$ cat config.mk
export PLATFORM = asap7
export DESIGN_NAME = inst_fetch_queue
export DESIGN_NICKNAME = d
export VERILOG_FILES = /design/src/rtl/inst_fetch_queue.sv
export SDC_FILE = /design/constraint.sdc
export NUM_CORES = 1
export LEC_CHECK = 0
export BUFFER_PORTS_ARGS = -buffer_cell BUFx2_ASAP7_75t_R
export CAP_MARGIN = 0
export CORE_UTILIZATION = 40
export CORNER = BC
export DETAILED_ROUTE_END_ITERATION = 7
export GPL_ROUTABILITY_DRIVEN = 0
export PLACE_DENSITY_LB_ADDON = 0.25
export SLEW_MARGIN = 25
export SYNTH_ARGS = -nofsm -noshare
export SYNTH_HDL_FRONTEND = slang
export SYNTH_SLANG_ARGS = --single-unit
$ cat constraint.sdc
# times in ps, capacitances in fF
create_clock -name clk -period 335 [get_ports clk]
set_clock_uncertainty 20 [all_clocks]
set_input_delay 67 -clock clk [delete_from_list [all_inputs] [get_ports clk]]
set_output_delay 67 -clock clk [all_outputs]
set_load 3 [all_outputs]
$ cat src/rtl/inst_fetch_queue.sv
// Instruction fetch queue: credit-limited in-order memory reads feeding a decode-side FIFO.
// Optional INST_FETCHQ_BYPASS_EN forwards a kept response straight to out_* when the queue is empty.
module inst_fetch_queue #(
  parameter int unsigned DEPTH     = 4,
  parameter int unsigned MAX_OUTST = 2
) (
  input  logic                     clk,
  input  logic                     reset,
  input  logic [31:0]              reset_pc,
  output logic                     mem_req_valid,
  output logic [31:0]              mem_req_addr,
  input  logic                     mem_req_ack,
  input  logic                     mem_rsp_valid,
  input  logic [31:0]              mem_rsp_data,
  input  logic                     redirect_valid,
  input  logic [31:0]              redirect_pc,
  output logic                     out_valid,
  output logic [31:0]              out_pc,
  output logic [31:0]              out_instr,
  input  logic                     out_ready,
  output logic [$clog2(DEPTH):0]   occupancy
);

  localparam int unsigned PW = $clog2(DEPTH);
  localparam int unsigned CW = $clog2(DEPTH) + 1;
  localparam int unsigned TW = (MAX_OUTST > 1) ? $clog2(MAX_OUTST) : 1;
  localparam int unsigned OW = $clog2(MAX_OUTST + 1);

  logic [31:0]   fetch_pc_q, fetch_pc_d;
  logic [CW-1:0] count_q, count_d;
  logic [PW-1:0] rd_ptr_q, rd_ptr_d, wr_ptr_q, wr_ptr_d;
  logic [OW-1:0] outst_q, outst_d, drop_q, drop_d;
  logic [TW-1:0] tag_rd_q, tag_rd_d, tag_wr_q, tag_wr_d;
  logic          run_q;
  logic [31:0]   tag_q   [MAX_OUTST];
  logic [31:0]   pc_q    [DEPTH];
  logic [31:0]   instr_q [DEPTH];

  logic credit_ok, req_fire, rsp_fire, rsp_keep, push, pop;

  function automatic logic [TW-1:0] tag_inc(input logic [TW-1:0] p);
    return (32'(p) == MAX_OUTST - 1) ? '0 : p + TW'(1);
  endfunction

  // Credits depend only on registered state, so responses never reach mem_req_valid.
  assign credit_ok     = (32'(count_q) + 32'(outst_q) < DEPTH) && (32'(outst_q) < MAX_OUTST);
  assign mem_req_valid = run_q && !reset && !redirect_valid && credit_ok;
  assign mem_req_addr  = fetch_pc_q;
  assign req_fire      = mem_req_valid && mem_req_ack;
  assign rsp_fire      = mem_rsp_valid && (outst_q != '0);
  assign rsp_keep      = rsp_fire && (drop_q == '0) && !redirect_valid;
  assign occupancy     = count_q;

`ifdef INST_FETCHQ_BYPASS_EN
  logic bypass;
  assign bypass    = rsp_keep && (count_q == '0);
  assign out_valid = ((count_q != '0) || bypass) && !redirect_valid;
  assign out_pc    = bypass ? tag_q[tag_rd_q] : pc_q[rd_ptr_q];
  assign out_instr = bypass ? mem_rsp_data : instr_q[rd_ptr_q];
  assign push      = rsp_keep && !(bypass && out_ready);
  assign pop       = out_valid && out_ready && !bypass;
`else
  assign out_valid = (count_q != '0) && !redirect_valid;
  assign out_pc    = pc_q[rd_ptr_q];
  assign out_instr = instr_q[rd_ptr_q];
  assign push      = rsp_keep;
  assign pop       = out_valid && out_ready;
`endif

  always_comb begin
    fetch_pc_d = fetch_pc_q;
    count_d    = count_q;
    rd_ptr_d   = rd_ptr_q;
    drop_d     = drop_q;
    wr_ptr_d   = push ? wr_ptr_q + PW'(1) : wr_ptr_q;
    outst_d    = outst_q + OW'(req_fire) - OW'(rsp_fire);
    tag_wr_d   = req_fire ? tag_inc(tag_wr_q) : tag_wr_q;
    tag_rd_d   = rsp_fire ? tag_inc(tag_rd_q) : tag_rd_q;
    if (redirect_valid) begin
      // Every read still in flight after this edge belongs to the old path.
      fetch_pc_d = redirect_pc;
      count_d    = '0;
      rd_ptr_d   = wr_ptr_q;
      drop_d     = outst_q + OW'(req_fire) - OW'(rsp_fire);
    end else begin
      if (req_fire) fetch_pc_d = fetch_pc_q + 32'd4;
      count_d = count_q + CW'(push) - CW'(pop);
      if (pop) rd_ptr_d = rd_ptr_q + PW'(1);
      if (rsp_fire && (drop_q != '0)) drop_d = drop_q - OW'(1);
    end
  end

  always_ff @(posedge clk) begin
    if (reset) begin
      fetch_pc_q <= reset_pc;
      count_q    <= '0;
      rd_ptr_q   <= '0;
      wr_ptr_q   <= '0;
      outst_q    <= '0;
      drop_q     <= '0;
      tag_rd_q   <= '0;
      tag_wr_q   <= '0;
      run_q      <= 1'b0;
      for (int i = 0; i < int'(MAX_OUTST); i++) tag_q[i] <= '0;
      for (int i = 0; i < int'(DEPTH); i++) begin
        pc_q[i]    <= '0;
        instr_q[i] <= '0;
      end
    end else begin
      fetch_pc_q <= fetch_pc_d;
      count_q    <= count_d;
      rd_ptr_q   <= rd_ptr_d;
      wr_ptr_q   <= wr_ptr_d;
      outst_q    <= outst_d;
      drop_q     <= drop_d;
      tag_rd_q   <= tag_rd_d;
      tag_wr_q   <= tag_wr_d;
      run_q      <= 1'b1;
      if (req_fire) tag_q[tag_wr_q] <= fetch_pc_q;
      if (push) begin
        pc_q[wr_ptr_q]    <= tag_q[tag_rd_q];
        instr_q[wr_ptr_q] <= mem_rsp_data;
      end
    end
  end

endmodule

Yosys cells after proc, flatten, opt, wreduce, memory -nomap -nowiden
Memory sizes are Yosys's and may differ from the RTL's. A register that Yosys moved wholly into a read port is not among the register bits.
Index checks and enable logic that the tools add are counted.
- reductions and logical operators: 24
- add/sub/neg operators: 11
- magnitude comparators: 2
- mux-type cells: 33
- operators by type and width (operator ; count):
    32-bit 2-to-1 mux ; 6
    32-bit OR reduction ; 3
    32-bit by 3-bit adder with 32-bit output, second input constant ; 1
    2-bit 2-to-1 mux ; 10
    1-bit 2-to-1 mux ; 17
    1-bit logical AND ; 11
    2-bit nonzero test ; 4
    3-bit nonzero test ; 2
    2-bit by 1-bit adder with 2-bit output, second input constant ; 2
    3-bit by 2-bit adder with 4-bit output ; 1
    4-bit by 3-bit less-than comparator with 1-bit output, second input constant ; 1
    3-bit by 1-bit adder with 3-bit output ; 1
    3-bit by 1-bit subtractor with 3-bit output ; 1
    1-bit adder, second input constant ; 2
    2-bit by 1-bit adder with 2-bit output ; 1
    1-bit logical NOT ; 2
    2-bit logical NOT ; 1
    2-bit less-than comparator, second input constant ; 1
    2-bit OR reduction ; 1
    2-bit by 1-bit subtractor with 2-bit output ; 1
    2-bit by 1-bit subtractor with 2-bit output, second input constant ; 1
- bits of input ports: 102
- bits in registers: 46
- output and inout port bits: 101
- logic and storage cells: 82
- bits in writable memories: 320
- memories kept: 3
- memory list (name ; depth ; width ; read ports ; clocked after memory_dff ; wr ports ; line ; RTL):
    instr_q ; 4 ; 32 ; 1 ; 1 ; 4 ; 37 ; logic [31:0] instr_q [DEPTH];
    pc_q ; 4 ; 32 ; 1 ; 1 ; 4 ; 36 ; logic [31:0] pc_q [DEPTH];
    tag_q ; 2 ; 32 ; 1 ; 1 ; 2 ; 35 ; logic [31:0] tag_q [MAX_OUTST];

Longest topological paths before layout
Gate-level depths: netlist (run 1).
- depth after elaboration: 10
- gate-level depth with buffers: 9

Worst setup path before layout (run 1)
OpenSTA, ideal clock, no wires.
- path kind: in2out
- from: input redirect_valid
- to: output mem_req_valid
- cell stages on the path: 5
- path slack: 54.1 ps
- data required time: 248.0 ps
- data arrival time: 193.9 ps
- path through: BUFx2 NOR2x1 BUFx2 BUFx2 AND5x1
- word-level cells in the longest chain between the ends: 3
- ends and longest elaborated chain (element ; line ; RTL):
    start, declared ; 15 ; input logic redirect_valid,
    1-bit logical NOT ; 47 ; assign mem_req_valid = run_q && !reset && !redirect_valid && credit_ok;
    1-bit logical AND (2 in a row) ; 47 ;
    end, declared ; 10 ; output logic mem_req_valid,
No other way between the ends.

==> results of run 1 <==
==> critical path, cell delays in order (launching register included) <==
cell      delay (ps)
DFFHQNx3          53
BUFx6f            19
BUFx12f           18
NAND2x1            9
OA211x2           26
AO21x1            17
BUFx2             18
==> final timing paths <==
| kind | to |
|---|---|
| setup reg to reg | pc_q[2][26]$_SDFFCE_PN0P_ |
| hold / removal | mem_req_addr[11]$_DFFE_PP_ |
| setup / recovery | out_pc[6] |
| hold reg to reg | pc_q[3][29]$_DFFE_PP_ |
==> repair_timing <==
item | CTS | global route
cloned | 0 | 4
resized for setup | 6 | 25
setup buffers | 3 | 1
hold buffers | 59 | 0
hold endpoints to repair | 140 | 0
setup endpoints to repair | 56 | 60
pin swaps | 0 | 12
==> per-layer routing <==
layer | up-vias | global-route usage (%) | wire, µm
M1 | 7092 | - | -
M2 | 10317 | 23.5 | 2460
M3 | 1063 | 19.5 | 2960
M4 | 128 | 3.03 | 675
M5 | 4 | 1.18 | 103
M6 | 0 | 0 | 0
M7 | - | 0 | 0
==> state kept, by name, indices dropped and copies added, names as in the netlist, 2 cells and up, named ones only <==
signal	count
outst_q	2
occupancy	3
instr_q	128
wr_ptr_q	2
rd_ptr_q	2
mem_req_addr	32
tag_q	64
pc_q	128
drop_q	2
==> layout by cell type (no fill, tap or decap), drive strengths merged <==
cell type and count:
OA21 106, OR5 12, AOI22 1, AO222 1
INV 189, FA 1, OA211 75, DFFHQN 369
OA22 10, XOR2 2, OAI22 23, OR4 15
OR3 198, BUF 368, AND5 3, CKINVDC 1
AOI21 7, NOR2 79, XNOR2 7, AO32 3
AND2 47, NAND2 79, NAND3 5, AO22 39
AND4 1, OR2 13, AOI211 3, OA222 12
OAI21 240, OA33 1, AND3 17, NOR3 5
AO21 208, AO221 3
==> area by class of cell <==
| cell class | count | area (µm²) | area share, % |
|---|---|---|---|
| clock buffer | 29 | 7.54 | 2.64 |
| sequential | 369 | 108 | 37.7 |
| multi-input combinational | 1216 | 125 | 43.8 |
| clock inverter | 8 | 0.948 | 0.332 |
| timing repair buffer | 339 | 29.2 | 10.3 |
| tap | 233 | 6.79 | 2.38 |
| inverter | 182 | 7.98 | 2.80 |
==> where the power goes <==
part | switching (mW) | internal, mW | leakage, nW
registers | 0.0467 | 1.71 | 60.3
logic | 0.257 | 0.191 | 122
clock network | 0.615 | 0.641 | 7.97
total | 0.918 | 2.54 | 190
==> cell families after synthesis <==
logic type	after synthesis
AOI/OAI and AO/OA	732
and+or+nand+nor	474
xor gates and xnor gates	9
DFF	369
buffers and inverters	369
adders and majority gates	1
==> impl_metrics.yaml, run 1 <==
layout:
  fin_cells: 2376
  nNetsFinal: 2232
  n_antenna_cell: 0
  n_fill_cell: 3066
  fin_util_pct: 45.1
  synthToLayoutAreaGrowth_pct: 12.1
  design_area_um2: 285
  drive_gt1_share_pct: 30.7
worst_hold_path:
  hold_path_class: "input pin to flop"
  min_path_cells: 3
  hold_start: "redirect_pc[11]"
logic_synthesis:
  ys_types: 36
  yosys.area_share.simple_pct: 16.9
  netlist.area_leader.share_pct: 42.3
  synth.avg_cell_area_um2: 0.130
  synthXorXnorAreaFrac_pct: 0.568
  ys.flop_type: "DFFHQNx1"
  synth_top_area_cell: "DFFHQNx1"
  netlist_instances: 1954
  synth_comb_area_leader: "compound AO/OA/AOI/OAI gates"
  synthArstFlopShare_pct: 0
  synth_area_leaders: "DFFHQNx1, OAI21x1, AO21x1"
  syn-num-nets: 2057
  synth_seq_cells: 369
  post-synth-top-count-cell: "DFFHQNx1"
  synth_compound_area_share_pct: 31.6
  syn_area_um2: 254
  synthAdderAreaFrac_pct: 0.0803
  yosys-top-cells-count: "DFFHQNx1, OAI21x1, AO21x1"
  ys_seq_area_share_pct: 42.3
  ys.warnings.count: 1
die:
  rows: 93
  die_y_um: 27.2
  die_w_um: 27.2
  dieArea_um2: 741
  core_um2: 632
  ioPinCount: 203
  initial_core_util_pct: 40.2
detailed_routing:
  routedWlPerCell_um: 2.61
  viasPerCell: 7.83
  drtIter0Drc: 503
  drcViolationCount: 0
  vias: 18604
  dr.pass1.iters: 4
  antenna_left: 0
  wl_um: 6200
grt:
  grt_pass1_wl_um: 9260
  grt_max_degree: 110
  grt_use_total_pct: 9.71
  grt_overflow: 0
  grt_pass1_vias: 16712
cts:
  cts_tree: "done"
  cts_root_buf: "BUFx8"
  h-tree-depth: 1
  cts_buffer_depth: 3
  clk_latency_ps: 71
  cts_sinks: 369
  path_clk_slew_ps: 16
  cts_buffers: 21
place:
  post-place-ws_ps: 44.0
  placed_cell_area_um2: 270
  place_inst: 2272
  post-dp-hpwl_um: 4070
  port_buffers: 202
pwr:
  ir_worst_vdd_uv: 4870
  finalPower_mw: 3.46
  power_density_mw_per_mm2: 12100
  cellLeakagePower_nw: 190
timing:
  tns_ps: 0
  worst-slew-pin-transition_ps: 168
  slew_headroom_pct: 47.4
  setup_viol_count_final: 0
  rsz0062_at_grt: "true"
  period_needed_ps: 334
  final-hold-violation-count: 0
  max_freq_mhz: 3000
  maxSlewViolCount: 0
  whs_ps: 3.32
  period_share_pct: 99.6
  layout_setup_ws_ps: 1.41
worst_setup_path:
  critical_path_class: "flop to output port"
  r2r_setup_slack_ps: 53
  critPathMaxFanout: 28
  r2r-start: "outst_q[1]$_SDFF_PP0_"
  arrival_ps: 247
  startpoint_type: "flop"
  reg2reg_depth: 5
  required_ps: 248
  crit_path_end_kind: "output port"
status:
  status: "finished, final reports clean"
job:
  maxCapViolCount: 0
(Power assumes the default switching activity.)
==> run 2, diff against run 1 <==
Settings changed: CTS_BUF_LIST from default to BUFx4_ASAP7_75t_R, TNS_END_PERCENT from default to 5.
==> impl_metrics.yaml, run 2 (synthesis gave the netlist of run 1 again) <==
timing:
  rsz0062_at_grt: "true"
  layout_setup_ws_ps: -4.91
  tns_ps: -99.2
  setup_viol_count_final: 48
  slew_headroom_pct: 43.3
  final-hold-violation-count: 0
  worst-slew-pin-transition_ps: 182
  max_freq_mhz: 2940
  period_needed_ps: 340
  period_share_pct: 101
  maxSlewViolCount: 0
die:
  initial_core_util_pct: 40.2
  die_y_um: 27.2
  ioPinCount: 203
  rows: 93
  dieArea_um2: 741
  die_w_um: 27.2
  core_um2: 632
place:
  placed_cell_area_um2: 270
  port_buffers: 202
  post-place-ws_ps: 44.0
  post-dp-hpwl_um: 4070
cts:
  cts_root_buf: "BUFx4"
  clk_latency_ps: 77
  cts_buffers: 68
  h-tree-depth: 3
  path_clk_slew_ps: 13
  cts_tree: "done"
  cts_buffer_depth: 3
  cts_sinks: 369
worst_hold_path:
  min_path_cells: 3
  hold_start: "redirect_pc[22]"
  hold_path_class: "input pin to flop"
  holdPathEnd: "mem_req_addr[22]$_DFFE_PP_"
worst_setup_path:
  critical_path_class: "flop to output port"
  crit_path_end_kind: "output port"
  critPathMaxFanout: 14
  startpoint_type: "flop"
  r2r_setup_slack_ps: 54
  arrival_ps: 253
  required_ps: 248
  reg2reg_to: "mem_req_addr[28]$_DFFE_PP_"
  r2r-start: "occupancy[1]$_SDFF_PP0_"
  reg2reg_depth: 6
layout:
  nNetsFinal: 2364
  layout_common_cells: "DFFHQNx1, BUFx2, OAI21x1, AO21x1, OR3x1"
  drive_gt1_share_pct: 35.6
  final_common_cell: "DFFHQNx1"
  synthToLayoutAreaGrowth_pct: 16.3
  top_regs: "instr_q: 128 flops, pc_q: 128 flops, tag_q: 64 flops"
  n_antenna_cell: 0
  design_area_um2: 296
job:
  maxCapViolCount: 0
detailed_routing:
  viasPerCell: 7.68
  antenna_left: 0
  routedWlPerCell_um: 2.56
  drcViolationCount: 0
  vias: 19469
  dr.pass1.iters: 4
  drtIter0Drc: 447
  wl_um: 6490
pwr:
  ir_worst_vdd_uv: 3310
  cellLeakagePower_nw: 198
  power_density_mw_per_mm2: 12100
grt:
  grt_use_total_pct: 10.1
  grt_pass1_wl_um: 9560
  grt_overflow: 0
  grt_max_degree: 110
  grt_pass1_vias: 17473
status:
  violations: "negative setup slack"
  status: "complete, but fails checks"
-- run 2: cell types whose count changed in the layout (fill, tap and decap cells not counted), moves of 5 or more --
cell / previous run / this run
BUFx12f: 2 / 9
INVx2: 1 / 7
BUFx16f: 20 / 2
BUFx2: 255 / 295
BUFx3: 43 / 73
BUFx4: 1 / 103
BUFx6f: 29 / 34
-- run 2: worst max path at each step --
stage | endpoint | slack (ps) | cells past startpoint
global route | out_instr[6] | -16 | 5
detailed placement | instr_q[2][22]$_SDFFCE_PN0P_ | 44 | 7
CTS | out_pc[1] | -4 | 6
global placement | instr_q[2][21]$_SDFFCE_PN0P_ | 46 | 7
floorplan | mem_req_valid | 54 | 5
finish | out_pc[28] | -5 | 5
-- run 2: per-stage QoR --
step | hold slack (ps) | std cells | util, % | power, mW
6_report | 6.22 | 2535 | 46.8 | 3.59
5_1_grt | 0.0822 | 2535 | 46.8 | 3.68
4_1_cts | 0.126 | 2514 | 46.3 | 3.58
3_5_place_dp | 14.9 | 2272 | 42.7 | 2.23
3_3_place_gp | 14.7 | 2272 | 42.7 | 2.23
2_1_floorplan | 14.0 | 1954 | - | 2.12
-- run 2: timing repair --
action	in CTS	in global routing
hold buffers	128	3
endpoints found under the hold margin	160	3
pin swaps	2	7
setup buffers	2	3
endpoints found under the setup margin	63	64
cloned	1	15
gates resized for setup	55	41
-- run 2: final cells by class --
type / instances / area [µm²]
Timing Repair Buffer: 424 / 37.4
Clock buffer: 102 / 10.4
Fill cell: 3077 / 336
Inverter: 182 / 7.98
Clock inverter: 9 / 0.569
Sequential cell: 369 / 108
Multi-Input combinational cell: 1216 / 125
Tap cell: 233 / 6.79
-- run 2: where the power goes --
part / switching [mW] / total, mW / internal, mW
logic: 0.266 / 0.482 / 0.216
clock network: 0.620 / 1.35 / 0.726
registers: 0.0473 / 1.76 / 1.71
-- run 2: layer usage --
| layer | track usage, % | vias to the layer above | routed length [µm] |
|---|---|---|---|
| M5 | 2.33 | 2 | 159 |
| M2 | 23.8 | 10681 | 2530 |
| M4 | 3.43 | 180 | 717 |
| M1 | - | 7383 | - |
| M7 | 0 | - | 0 |
| M3 | 19.8 | 1223 | 3090 |
| M6 | 0 | 0 | 0 |
-- run 2: critical path, stage by stage (launching register included) --
cell and delay [ps]:
DFFHQNx3 64, BUFx12f 21, BUFx6f 22, OA211x2 24
AO21x1 19, BUFx2 19
==> run 3, diff against run 2 <==
Settings changed: ABC_AREA from default to 1.
==> impl_metrics.yaml, run 3 <==
timing:
  rsz0062_at_grt: "true"
  worst-slew-pin-transition_ps: 99.2
  maxSlewViolCount: 0
  final-hold-violation-count: 0
  setup_viol_count_final: 1
  period_share_pct: 100
  max_freq_mhz: 2980
  slew_headroom_pct: 69.0
  layout_setup_ws_ps: -0.133
  period_needed_ps: 335
die:
  rows: 90
  initial_core_util_pct: 40.5
  ioPinCount: 203
  die_y_um: 26.6
  core_um2: 597
  die_w_um: 26.6
  dieArea_um2: 707
logic_synthesis:
  netlist_instances: 1776
  synthArstFlopShare_pct: 0
  synth_comb_area_leader: "compound AO/OA/AOI/OAI gates"
  yosys.area_share.simple_pct: 12.0
  synthXorXnorAreaFrac_pct: 0.331
  post-synth-top-count-cell: "DFFHQNx1"
  synth_top_area_cell: "DFFHQNx1"
  syn-num-nets: 1879
  synth_seq_cells: 369
  ys_types: 37
  synth_compound_area_share_pct: 35.0
  syn_area_um2: 242
  ys.flop_type: "DFFHQNx1"
  synth.avg_cell_area_um2: 0.136
  yosys-top-cells-count: "DFFHQNx1, AO21x1, OAI22x1"
  synth_area_leaders: "DFFHQNx1, OAI22x1, AO21x1"
  netlist.area_leader.share_pct: 44.5
  ys_seq_area_share_pct: 44.5
  synthAdderAreaFrac_pct: 0.0843
  ys.warnings.count: 1
detailed_routing:
  viasPerCell: 7.81
  vias: 18049
  dr_wl_m3_um: 2860
  wirelength_m2_um: 2340
  route.m4.wl_um: 656
  drtIter0Drc: 342
  drcViolationCount: 0
  antenna_left: 0
  dr.pass1.iters: 4
  routedWlPerCell_um: 2.59
  wl_um: 5980
pwr:
  finalPower_mw: 3.43
  cellLeakagePower_nw: 173
  ir_worst_vdd_uv: 3070
  power_density_mw_per_mm2: 12200
worst_setup_path:
  critical_path_class: "flop to output port"
  critPathSlowestCell: "DFFHQNx2"
  critical_path.cell_chain: "BUFx6f > BUFx12f > BUFx16f > AO21x1 > AO21x1 > NAND2x1 > BUFx3"
  r2r_setup_slack_ps: 55
  path_common_cell: "AO21x1"
  reg2reg_to: "instr_q[0][21]$_SDFFCE_PN0P_"
  r2r-start: "outst_q[0]$_SDFF_PP0_"
  critPathMaxFanout: 16
  cpPeakStageDelay_ps: 42
  crit_path_end_kind: "output port"
  required_ps: 248
  startpoint_type: "flop"
  reg2reg_depth: 9
  arrival_ps: 248
place:
  port_buffers: 202
  place_inst: 2067
  placed_cell_area_um2: 258
  post-place-ws_ps: 44.9
  post-dp-hpwl_um: 3710
cts:
  cts_buffer_depth: 3
  h-tree-depth: 2
  clk_latency_ps: 79
  cts_buffers: 61
  cts_root_buf: "BUFx4"
  path_clk_slew_ps: 13
  cts_sinks: 369
  cts_tree: "done"
grt:
  grt_overflow: 0
  grt_use_total_pct: 9.90
  grt_pass1_vias: 16559
  grt_pass1_wl_um: 8990
  grt_max_degree: 68
layout:
  final_common_cell: "DFFHQNx1"
  top_regs: "instr_q: 128 flops, pc_q: 128 flops, tag_q: 64 flops"
  drive_gt1_share_pct: 28.9
  n_antenna_cell: 0
  nNetsFinal: 2200
  synthToLayoutAreaGrowth_pct: 16.6
  layout_common_cells: "DFFHQNx1, AO21x1, BUFx2, OAI22x1, INVx1"
  fin_util_pct: 47.3
  fin_cells: 2312
  design_area_um2: 282
worst_hold_path:
  min_path_cells: 5
  hold_path_class: "input pin to flop"
  holdPathEnd: "mem_req_addr[28]$_DFFE_PP_"
  hold_start: "reset_pc[28]"
job:
  maxCapViolCount: 0
status:
  violations: "negative setup slack"
  status: "complete, but fails checks"
[run 3: how the worst max path moves through the flow]
stage                     slack [ps]                   endpoint  depth (start not counted)      startpoint
after global placement            48  pc_q[1][10]$_SDFFCE_PN0P_                          7  redirect_valid
after floorplan                   64   instr_q[3][10]$_DFFE_PP_                         10  redirect_valid
after CTS                          1              out_instr[18]                          7            flop
final                           -0.1                  out_pc[0]                          7            flop
after detailed placement          45    occupancy[2]$_SDFF_PP0_                         10  redirect_valid
after global routing             -12                  out_pc[0]                          7            flop
[run 3: metal layers]
| metal | share of wire (%) | track usage, % | vias up |
|---|---|---|---|
| M5 | 2.1 | 1.75 | 0 |
| M7 | 0 | 0 | - |
| M6 | 0 | 0 | 0 |
| M2 | 39 | 23.4 | 10002 |
| M1 | - | - | 6870 |
| M3 | 48 | 19.9 | 1020 |
| M4 | 11 | 3.14 | 157 |
[run 3: timing repair]
action,CTS,global route
cloned,12,3
hold buffers,116,7
pin swaps,5,21
resized for setup,51,24
setup buffers,9,0
setup endpoints to repair,64,64
hold endpoints to repair,151,6
[run 3: where the power goes]
part | switching, mW | internal, mW
clock network | 0.600 | 0.630
registers | 0.0358 | 1.70
logic | 0.267 | 0.191
[run 3: cell type report]
type,instances,area [µm²]
Clock buffer,88,8.98
Clock inverter,10,0.656
Fill cell,2957,315
Inverter,199,8.92
Multi-Input combinational cell,1066,115
Sequential cell,369,108
Tap cell,180,5.25
Timing Repair Buffer,396,35.6
Timing Repair inverter,4,0.335
[run 3: cell families after synthesis]
group / Yosys count
adder cells (fa/ha/maj): 1
flip-flops: 369
AND/OR/NAND/NOR: 317
AO/OA/AOI/OAI: 743
XOR/XNOR: 5
buffers and inverters: 341
[run 3: critical path: cells and delay by family, from the launching register on]
family                 cells  cell delay, ps
AND/OR/NAND/NOR            1              12
AO/OA/AOI/OAI              2              33
buffers and inverters      4              74
flip-flops                 1              42
[run 3: metrics by stage]
| stage | TNS, ps | hold WS, ps |
|---|---|---|
| floorplan | 0 | 13.4 |
| global placement | 0 | 14.0 |
| detailed placement | 0 | 14.3 |
| CTS | 0 | 0.164 |
| global route | -500 | 0.0862 |
| finish | -0.133 | 6.08 |
